===== src/rtl/noise_pulse_conditioner.sv =====
`timescale 1ns/100ps
// noise_pulse_conditioner
// Front end for the photodiode comparator. It synchronises the raw comparator
// output, rejects glitches and re-triggers, and emits one single-cycle
// noise_valid strobe per qualified pulse. It also reports how many strobes
// fell into each fixed-length window, for telemetry.
module noise_pulse_conditioner #(
  parameter int SYNC_STAGES   = 2,
  parameter int MIN_WIDTH     = 2,
  parameter int HOLDOFF       = 2,
  parameter int WINDOW_CYCLES = 10000,
  parameter int CNT_W         = 16
) (
  input  logic             clk,
  input  logic             reset,
  input  logic             enable,
  input  logic             noise_in,
  output logic             noise_valid,
  output logic [CNT_W-1:0] window_count,
  output logic             count_valid,
  output logic             window_sat,
  output logic [1:0]       debug_state
);

  localparam int WCNT_W = $clog2(MIN_WIDTH + 1);
  localparam int HCNT_W = (HOLDOFF < 1) ? 1 : $clog2(HOLDOFF + 1);
  localparam int TMR_W  = $clog2(WINDOW_CYCLES);

  localparam logic [WCNT_W-1:0] WCNT_ONE  = WCNT_W'(1);
  localparam logic [WCNT_W-1:0] MIN_W_C   = WCNT_W'(MIN_WIDTH);
  localparam logic [HCNT_W-1:0] HCNT_ONE  = HCNT_W'(1);
  localparam logic [HCNT_W-1:0] HOLD_C    = HCNT_W'(HOLDOFF);
  localparam logic [TMR_W-1:0]  TMR_ONE   = TMR_W'(1);
  localparam logic [TMR_W-1:0]  TMR_LAST  = TMR_W'(WINDOW_CYCLES - 1);
  localparam logic [CNT_W-1:0]  CNT_ONE   = CNT_W'(1);
  localparam logic [CNT_W-1:0]  CNT_MAX   = {CNT_W{1'b1}};
  localparam bit                EMIT_NOW  = (MIN_WIDTH == 1);
  localparam bit                NO_HOLD   = (HOLDOFF == 0);

  typedef enum logic [1:0] {
    ST_IDLE     = 2'd0,
    ST_QUAL     = 2'd1,
    ST_WAIT_LOW = 2'd2,
    ST_HOLD     = 2'd3
  } state_t;

  // Synchroniser
  logic [SYNC_STAGES-1:0] sync_q, sync_d;
  logic                   noise_sync;

  // Pulse qualifier
  state_t              state_q, state_d;
  logic [WCNT_W-1:0]   wcnt_q, wcnt_d;
  logic [HCNT_W-1:0]   hcnt_q, hcnt_d;
  logic                noise_valid_q, noise_valid_d;

  // Window statistics
  logic [TMR_W-1:0]    timer_q, timer_d;
  logic [CNT_W-1:0]    acc_q, acc_d, acc_next;
  logic                sat_q, sat_d, sat_next;
  logic [CNT_W-1:0]    window_count_q, window_count_d;
  logic                window_sat_q, window_sat_d;
  logic                count_valid_q, count_valid_d;

  // Shift the raw comparator level into the synchroniser chain.
  always_comb begin
    sync_d = {sync_q[SYNC_STAGES-2:0], noise_in};
  end

  assign noise_sync = sync_q[SYNC_STAGES-1];

  // Synchroniser flops; they keep running even while disabled.
  always_ff @(posedge clk or posedge reset) begin
    if (reset) begin
      sync_q <= '0;
    end else begin
      sync_q <= sync_d;
    end
  end

  // Qualifier next state: width check, one strobe per pulse, then hold-off.
  always_comb begin
    state_d       = state_q;
    wcnt_d        = wcnt_q;
    hcnt_d        = hcnt_q;
    noise_valid_d = 1'b0;
    if (!enable) begin
      state_d = ST_IDLE;
      wcnt_d  = '0;
      hcnt_d  = '0;
    end else begin
      case (state_q)
        ST_IDLE: begin
          if (noise_sync) begin
            if (EMIT_NOW) begin
              noise_valid_d = 1'b1;
              state_d       = ST_WAIT_LOW;
              wcnt_d        = '0;
            end else begin
              state_d = ST_QUAL;
              wcnt_d  = WCNT_ONE;
            end
          end else begin
            state_d = ST_IDLE;
          end
        end
        ST_QUAL: begin
          if (!noise_sync) begin
            // Too short: a glitch, drop it silently.
            state_d = ST_IDLE;
            wcnt_d  = '0;
          end else if ((wcnt_q + WCNT_ONE) == MIN_W_C) begin
            noise_valid_d = 1'b1;
            state_d       = ST_WAIT_LOW;
            wcnt_d        = '0;
          end else begin
            wcnt_d = wcnt_q + WCNT_ONE;
          end
        end
        ST_WAIT_LOW: begin
          if (noise_sync) begin
            state_d = ST_WAIT_LOW;
          end else if (NO_HOLD) begin
            state_d = ST_IDLE;
          end else begin
            state_d = ST_HOLD;
            hcnt_d  = HOLD_C;
          end
        end
        ST_HOLD: begin
          // Input is ignored here so ringing after the fall cannot re-trigger.
          if (hcnt_q <= HCNT_ONE) begin
            state_d = ST_IDLE;
            hcnt_d  = '0;
          end else begin
            hcnt_d = hcnt_q - HCNT_ONE;
          end
        end
        default: begin
          state_d = ST_IDLE;
          wcnt_d  = '0;
          hcnt_d  = '0;
        end
      endcase
    end
  end

  // Qualifier state and strobe registers.
  always_ff @(posedge clk or posedge reset) begin
    if (reset) begin
      state_q       <= ST_IDLE;
      wcnt_q        <= '0;
      hcnt_q        <= '0;
      noise_valid_q <= 1'b0;
    end else begin
      state_q       <= state_d;
      wcnt_q        <= wcnt_d;
      hcnt_q        <= hcnt_d;
      noise_valid_q <= noise_valid_d;
    end
  end

  // Saturating accumulate of the current strobe; sat flags a counter at ceiling.
  always_comb begin
    if (noise_valid_q && (acc_q != CNT_MAX)) begin
      acc_next = acc_q + CNT_ONE;
    end else begin
      acc_next = acc_q;
    end
    sat_next = sat_q | (acc_next == CNT_MAX);
  end

  // Window timer: on the last cycle publish the total (including a coincident strobe) and restart.
  always_comb begin
    timer_d        = timer_q;
    acc_d          = acc_q;
    sat_d          = sat_q;
    window_count_d = window_count_q;
    window_sat_d   = window_sat_q;
    count_valid_d  = 1'b0;
    if (!enable) begin
      timer_d = '0;
      acc_d   = '0;
      sat_d   = 1'b0;
    end else if (timer_q == TMR_LAST) begin
      window_count_d = acc_next;
      window_sat_d   = sat_next;
      count_valid_d  = 1'b1;
      timer_d        = '0;
      acc_d          = '0;
      sat_d          = 1'b0;
    end else begin
      timer_d = timer_q + TMR_ONE;
      acc_d   = acc_next;
      sat_d   = sat_next;
    end
  end

  // Window statistics registers.
  always_ff @(posedge clk or posedge reset) begin
    if (reset) begin
      timer_q        <= '0;
      acc_q          <= '0;
      sat_q          <= 1'b0;
      window_count_q <= '0;
      window_sat_q   <= 1'b0;
      count_valid_q  <= 1'b0;
    end else begin
      timer_q        <= timer_d;
      acc_q          <= acc_d;
      sat_q          <= sat_d;
      window_count_q <= window_count_d;
      window_sat_q   <= window_sat_d;
      count_valid_q  <= count_valid_d;
    end
  end

  assign noise_valid  = noise_valid_q;
  assign window_count = window_count_q;
  assign count_valid  = count_valid_q;
  assign window_sat   = window_sat_q;
  assign debug_state  = state_q;

endmodule

===== config.mk =====
export PLATFORM = asap7
export DESIGN_NAME = noise_pulse_conditioner
export DESIGN_NICKNAME = d
export VERILOG_FILES = /design/src/rtl/noise_pulse_conditioner.sv
export SDC_FILE = /design/constraint.sdc
export NUM_CORES = 1
export LEC_CHECK = 0
export ABC_AREA = 1
export BUFFER_PORTS_ARGS = -buffer_cell BUFx4_ASAP7_75t_R
export CORE_ASPECT_RATIO = 0.9
export CORE_MARGIN = 2
export CORE_UTILIZATION = 49
export CORNER = TC
export DETAILED_ROUTE_END_ITERATION = 6
export PLACE_DENSITY_LB_ADDON = 0.3
export SETUP_SLACK_MARGIN = 10.0
export SLEW_MARGIN = 10
export SYNTH_ARGS = -nofsm -noshare
export SYNTH_HDL_FRONTEND = slang
export SYNTH_SLANG_ARGS = --single-unit

===== constraint.sdc =====
# times in ps, capacitances in fF
create_clock -name clk -period 740 [get_ports clk]
set_input_delay 148 -clock clk [delete_from_list [all_inputs] [get_ports clk]]
set_output_delay 148 -clock clk [all_outputs]
set_load 2 [all_outputs]

==> results.yml, run 1 <==
power_and_ir_drop:
  clkPwrFrac_pct: 47.2
  p_per_area_nw_per_um2: 2270
  p_sw_share_pct: 35.3
  internal-power_mw: 0.0818
  p_comb_share_pct: 9.4
  seqPwrFrac_pct: 43.5
  leakage_nw: 39.3
  vdd_drop_max_mv: 0.698
  p_sw_mw: 0.0447
grt:
  grt_use_m4_pct: 1.98
  use_m2_pct: 11.9
  top_usage_layer: "M2"
  grt_max_degree: 59
  grt_pass1_wl_um: 1310
  overflow: 0
  grt_pass1_vias: 2770
  use_m3_pct: 9.49
  grtUsageTotal_pct: 5.11
synthesis:
  ys_seq_area_share_pct: 45.8
  synthDominantCellAreaShare_pct: 45.8
  synth_common_cells: "NOR2x1, DFFASRHQNx1, INVx1, AO21x1, NAND2x1"
  netlist_area_um2: 48.0
  yosysWarnings: 1
  synth_top_cell_by_area: "DFFASRHQNx1"
  ys_ff_latch: 58
  synthArstFlopShare_pct: 100
  synth_most_common_cell: "NOR2x1"
  synth.distinct_cells: 33
  synth-main-ff-cell: "DFFASRHQNx1"
  netlist_top_cells_area: "DFFASRHQNx1, NOR2x1, AO21x1"
  avgSynthCellArea_um2: 0.139
  syn_inst: 344
placed_design:
  pre_cts_slack_ps: 399
  dp_hpwl_um: 570
  gp_congestion: 0.584
  port-buffer-count: 24
worst_setup_path:
  worstPathArrival_ps: 225
  crit_path_max_fanout: 6
  path_cells: "INVx2, BUFx4"
  crit_path_start_kind: "flip-flop"
  cp-end-kind: "output pin"
  worstSetupPathType: "reg -> out"
  worstPathRequired_ps: 592
  critPathSlowestCell: "DFFASRHQNx1"
  cpPeakStageDelay_ps: 89
clock_network:
  numCtsBuffers: 9
  cts_tree: "built"
  clock_latency_ps: 62
  cts_resized: 0
  cts-root-buf: "BUFx2"
  cts_setup_buffers: 0
  clkTransAtPathRegs_ps: 32
  cts_sinks: 58
  cts.htree.levels: 3
  cts.path.max_buffers: 2
  cts_hold_buf: 0
detailed_routing:
  postRouteAntennaNets: 0
  m4_length_um: 62
  route.m3.wl_um: 361
  drt-initial-drc-count: 128
  drt-wirelength-per-cell_um: 1.54
  wl_m2_um: 324
  vias: 2979
  wirelength_um: 771
  drc: 0
  routed_via_density: 5.93
  firstDrtPassIters: 2
finish:
  drive_gt1_share_pct: 22.1
  num-nets-final: 433
  synthToLayoutAreaGrowth_pct: 16.1
  n_antenna_cell: 0
sta:
  fin_worst_skew_ps: 6.64
  finalCritPeriodShare_pct: 50.4
  max_slew_margin_pct: 18.9
  drv_slew: 0
  layout_setup_ws_ps: 367
  max_freq_mhz: 2680
  setup_viol: 0
  period_minus_slack_ps: 373
  tightest_slew_ps: 260
  fin_setup_tns_ps: 0
  rsz0062_at_grt: "no"
  final-hold-violation-count: 0
outcome:
  status: "finished, final reports clean"
job:
  max_cap_viol_count: 0
floorplan:
  rows: 34
  die_area_um2: 193
  start_util_pct: 50.4
  io_pins: 25
  die_h_um: 13.4
  die_x_um: 14.4
  core_um2: 95.2
hold_path:
  hold_path.class: "reg -> reg"
[logic make-up after synthesis]
| kind of cell | count (synthesis) | synth area share, % |
|---|---|---|
| other | 1 | 0.0912 |
| DFF | 58 | 45.8 |
| and+or+nand+nor | 163 | 33.9 |
| AOI/OAI and AO/OA | 49 | 10.3 |
| xor gates and xnor gates | 10 | 3.34 |
| buffers and inverters | 63 | 6.57 |
[state kept, by name, summed over array words and instances, names as in the netlist]
register      cells
window_count     16
noise_valid       1
sync_q            2
hcnt_q            2
window_sat        1
acc_q            16
debug_state       2
wcnt_q            2
sat_q             1
timer_q          14
count_valid       1
[power by group through the flow]
stage,combinational [mW],sequential (mW),clock [mW]
after floorplan,0.0105,0.0566,0
after global placement,0.0117,0.0569,0
after detailed placement,0.0118,0.0569,0
after CTS,0.0119,0.0550,0.0603
after global routing,0.0127,0.0551,0.0638
final,0.0118,0.0550,0.0597
[critical path, delay by kind of cell, from the launching register on]
kind     cells  cell delay [ps]
flops        1               89
buf+inv      2               72
[stage by stage]
stage          cells  hold slack [ps]  instance area [um^2]  total power, mW  utilization (%)
4_1_cts          502             46.5                  55.7            0.127             58.5
3_3_place_gp     486             47.5                  54.3           0.0686             57.1
5_1_grt          502             47.5                  55.7            0.132             58.5
6_report         502             45.9                  55.7            0.127             58.5
2_1_floorplan    401             46.6                  50.5           0.0670                -
3_5_place_dp     486             48.1                  54.3           0.0687             57.1
[layout make-up]
class | instances | area, um^2
tie | 58 | 2.54
sequential | 58 | 22.0
timing repair buffer | 24 | 2.45
fill | 526 | 39.5
clock buffer | 12 | 1.08
tap | 68 | 1.98
multi-input combinational | 222 | 22.8
clock inverter | 4 | 0.306
inverter | 56 | 2.57
[layout by cell type, fill, tap and decap left out, drive strengths merged]
master,Yosys,final
NOR2,69,69
INV,56,60
DFFASRHQN,58,58
TIEHI,1,58
BUF,7,36
NAND2,31,31
AO21,27,27
AND2,19,19
AND3,17,17
AOI21,13,13
XOR2,9,9
NOR3,7,7
OAI21,5,5
NAND3,5,5
OR2,5,5
OR3,5,5
AND4,2,2
AND5,2,2
OA21,2,2
OA22,1,1
XNOR2,1,1
OA211,1,1
OR4,1,1
[path summary, 6_finish.rpt]
path	startpoint	end	slack, ps	depth (start not counted)
worst min-delay path	sync_q[0]$_DFF_PP0_	sync_q[1]$_DFF_PP0_	46	1
max in group asynchronous	reset	timer_q[7]$_DFF_PP0_	534	2
min in group asynchronous	reset	window_count[10]$_DFFE_PP0P_	146	2
worst max-delay path	noise_valid$_DFF_PP0_	noise_valid	367	2
worst min register to register	sync_q[0]$_DFF_PP0_	sync_q[1]$_DFF_PP0_	46	1
worst max register to register	acc_q[5]$_DFF_PP0_	window_sat$_DFFE_PP0P_	417	10
[layer usage]
metal	vias up	share of wire, %
M4	26	8.0
M1	1180	-
M6	0	0
M7	-	0
M5	0	3.0
M2	1658	42
M3	115	47
(Power assumes the default switching activity.)
==> inputs of run 2 (changes only) <==
--- a/config.mk
+++ b/config.mk
@@ -5,7 +5,7 @@
 export SDC_FILE = /design/constraint.sdc
 export NUM_CORES = 1
 export LEC_CHECK = 0
-export ABC_AREA = 1
+export ABC_AREA = 0
 export BUFFER_PORTS_ARGS = -buffer_cell BUFx4_ASAP7_75t_R
 export CORE_ASPECT_RATIO = 0.9
 export CORE_MARGIN = 2
==> constraint.sdc (replaced) <==
# times in ps, capacitances in fF
create_clock -name clk -period 350 [get_ports clk]
set_input_delay 70 -clock clk [delete_from_list [all_inputs] [get_ports clk]]
set_output_delay 70 -clock clk [all_outputs]
set_load 2 [all_outputs]
==> results.yml, run 2 <==
outcome:
  status: "finished, final reports clean"
placed_design:
  gp_congestion: 0.648
  port-buffer-count: 24
  place_area_um2: 50.3
  dp_hpwl_um: 535
detailed_routing:
  dr.max_layer_used: "M5"
  wirelength_um: 744
  firstDrtPassIters: 4
  wl_m2_um: 292
  vias: 2830
  routed_via_density: 6.10
  route.m3.wl_um: 373
  drc: 0
  drt-initial-drc-count: 84
  drt-wirelength-per-cell_um: 1.60
  m4_length_um: 65
  postRouteAntennaNets: 0
clock_network:
  cts_sinks: 58
  cts.htree.levels: 3
  cts-root-buf: "BUFx2"
  clock_latency_ps: 63
  clkTransAtPathRegs_ps: 31
  cts.path.max_buffers: 2
  numCtsBuffers: 9
  cts_tree: "built"
worst_setup_path:
  worstSetupPathType: "reg -> reg"
  crit_path_start_kind: "flip-flop"
  worstPathArrival_ps: 386
  worstPathRequired_ps: 395
  crit_start: "acc_q[4]$_DFF_PP0_"
  crit_path_max_fanout: 4
  ff2ff_path_depth: 7
  timing.rr.start: "acc_q[4]$_DFF_PP0_"
  cp-end-kind: "flip-flop"
sta:
  max_slew_margin_pct: 44.2
  rsz0062_at_grt: "yes"
  period_minus_slack_ps: 341
  fin_setup_tns_ps: 0
  drv_slew: 0
  max_freq_mhz: 2930
  finalCritPeriodShare_pct: 97.5
  fin_worst_skew_ps: 5.93
  setup_viol: 0
  final-hold-violation-count: 0
  tightest_slew_ps: 178
grt:
  overflow: 0
  grt_max_degree: 59
  grtUsageTotal_pct: 5.26
  grt_pass1_wl_um: 1220
  grt_pass1_vias: 2705
synthesis:
  netlist_top_cells_area: "DFFASRHQNx1, OA21x2, AND2x2"
  synthArstFlopShare_pct: 100
  synth_most_common_cell: "DFFASRHQNx1"
  avgSynthCellArea_um2: 0.151
  ys_seq_area_share_pct: 52.7
  synth_xor_area_share_pct: 4.61
  yosysWarnings: 1
  synth_compound_area_share_pct: 10.1
  synth-main-ff-cell: "DFFASRHQNx1"
  synth.distinct_cells: 29
  netlist_area_um2: 41.7
  synthDominantCellAreaShare_pct: 52.7
  ys_ff_latch: 58
  synth_comb_area_leader: "simple AND/OR/NAND/NOR gates"
  synth_common_cells: "DFFASRHQNx1, INVx1, AND2x2, OA21x2, OR2x2"
  synthAdderAreaFrac_pct: 0
  yosys.area_share.simple_pct: 27.3
  synth_top_cell_by_area: "DFFASRHQNx1"
  syn_inst: 276
power_and_ir_drop:
  leakage_nw: 45.6
  vdd_drop_max_mv: 1.51
  p_per_area_nw_per_um2: 4960
finish:
  n_antenna_cell: 0
  fillCellCount: 443
  synthToLayoutAreaGrowth_pct: 26.3
  num-nets-final: 402
  design_area_um2: 52.7
  drive_gt1_share_pct: 42.8
  final_cell_mix: "DFFASRHQNx1, TIEHIx1, INVx1, BUFx3, AND2x2"
job:
  max_cap_viol_count: 0
hold_path:
  hold_depth: 1
  hp-start: "noise_in"
  hold_path.class: "in -> reg"
floorplan:
  die_h_um: 12.8
  die_x_um: 13.7
  rows: 31
  io_pins: 25
  core_um2: 80.9
  start_util_pct: 51.6
  die_area_um2: 175
## run 2: power breakdown
group / switching (mW) / leakage (nW) / total [mW] / internal [mW]
logic: 0.0149 / 35.8 / 0.0231 / 0.00826
clock network: 0.0731 / 1.49 / 0.125 / 0.0518
registers: 0.00191 / 8.30 / 0.113 / 0.111
## run 2: critical path: stages (launching register included)
cell	delay, ps
DFFASRHQNx1	68
OR4x2	55
OR3x1	35
OR4x2	44
XOR2x2	36
AND4x2	39
AND3x1	26
OA22x2	21
## run 2: final cells by class
cell class              count  area, um^2  share of cell area (%)
multi-input cells         174        17.7                    33.6
repair buffers             60        5.72                    10.8
flip-flops and latches     58        22.0                    41.7
clock inverters             4       0.306                   0.581
inverters                  37        1.63                    3.10
well taps                  62        1.81                    3.43
tie cells                  58        2.54                    4.81
clock buffers              11        1.04                    1.96
## run 2: stage by stage
| step | worst slack, ps | cells | total power [mW] | hold slack (ps) | util [%] |
|---|---|---|---|---|---|
| global route | 1.40 | 464 | 0.272 | 2.24 | 65.2 |
| detailed placement | 1.81 | 439 | 0.139 | 47.7 | 62.2 |
| CTS | 4.78 | 460 | 0.262 | 9.23 | 64.5 |
| finish | 8.88 | 464 | 0.261 | 10.3 | 65.2 |
| floorplan | -12.8 | 333 | 0.134 | 46.6 | - |
| global placement | 5.35 | 439 | 0.139 | 47.3 | 62.2 |
## run 2: timing repair
| item | in CTS | in global routing |
|---|---|---|
| setup endpoints to repair | 3 | 3 |
| setup buffers | 6 | 4 |
| gates resized for setup | 0 | 1 |
| pin swaps | 1 | 14 |
| hold buffers | 0 | 0 |
| cloned | 0 | 0 |
## run 2: layer usage
layer / global-route usage, % / vias up
M1: - / 1098
M2: 11.3 / 1582
M3: 10.7 / 129
M4: 2.47 / 21
M5: 1.18 / 0
M6: 0 / 0
M7: 0 / -
## run 2: worst paths after layout
| path | end | slack (ps) |
|---|---|---|
| worst max register to register | window_sat$_DFFE_PP0P_ | 9 |
| worst max-delay path | window_sat$_DFFE_PP0P_ | 9 |
| worst min register to register | sync_q[1]$_DFF_PP0_ | 46 |
| min in group asynchronous | wcnt_q[1]$_DFFE_PP0P_ | 57 |
| worst min-delay path | sync_q[0]$_DFF_PP0_ | 10 |
| max in group asynchronous | window_count[4]$_DFFE_PP0P_ | 242 |
## run 2: kinds of logic after synthesis
kind of cell,Yosys count
compound gates,39
xor+xnor,12
buf+inv,43
flops,58
other cells,1
simple gates,123
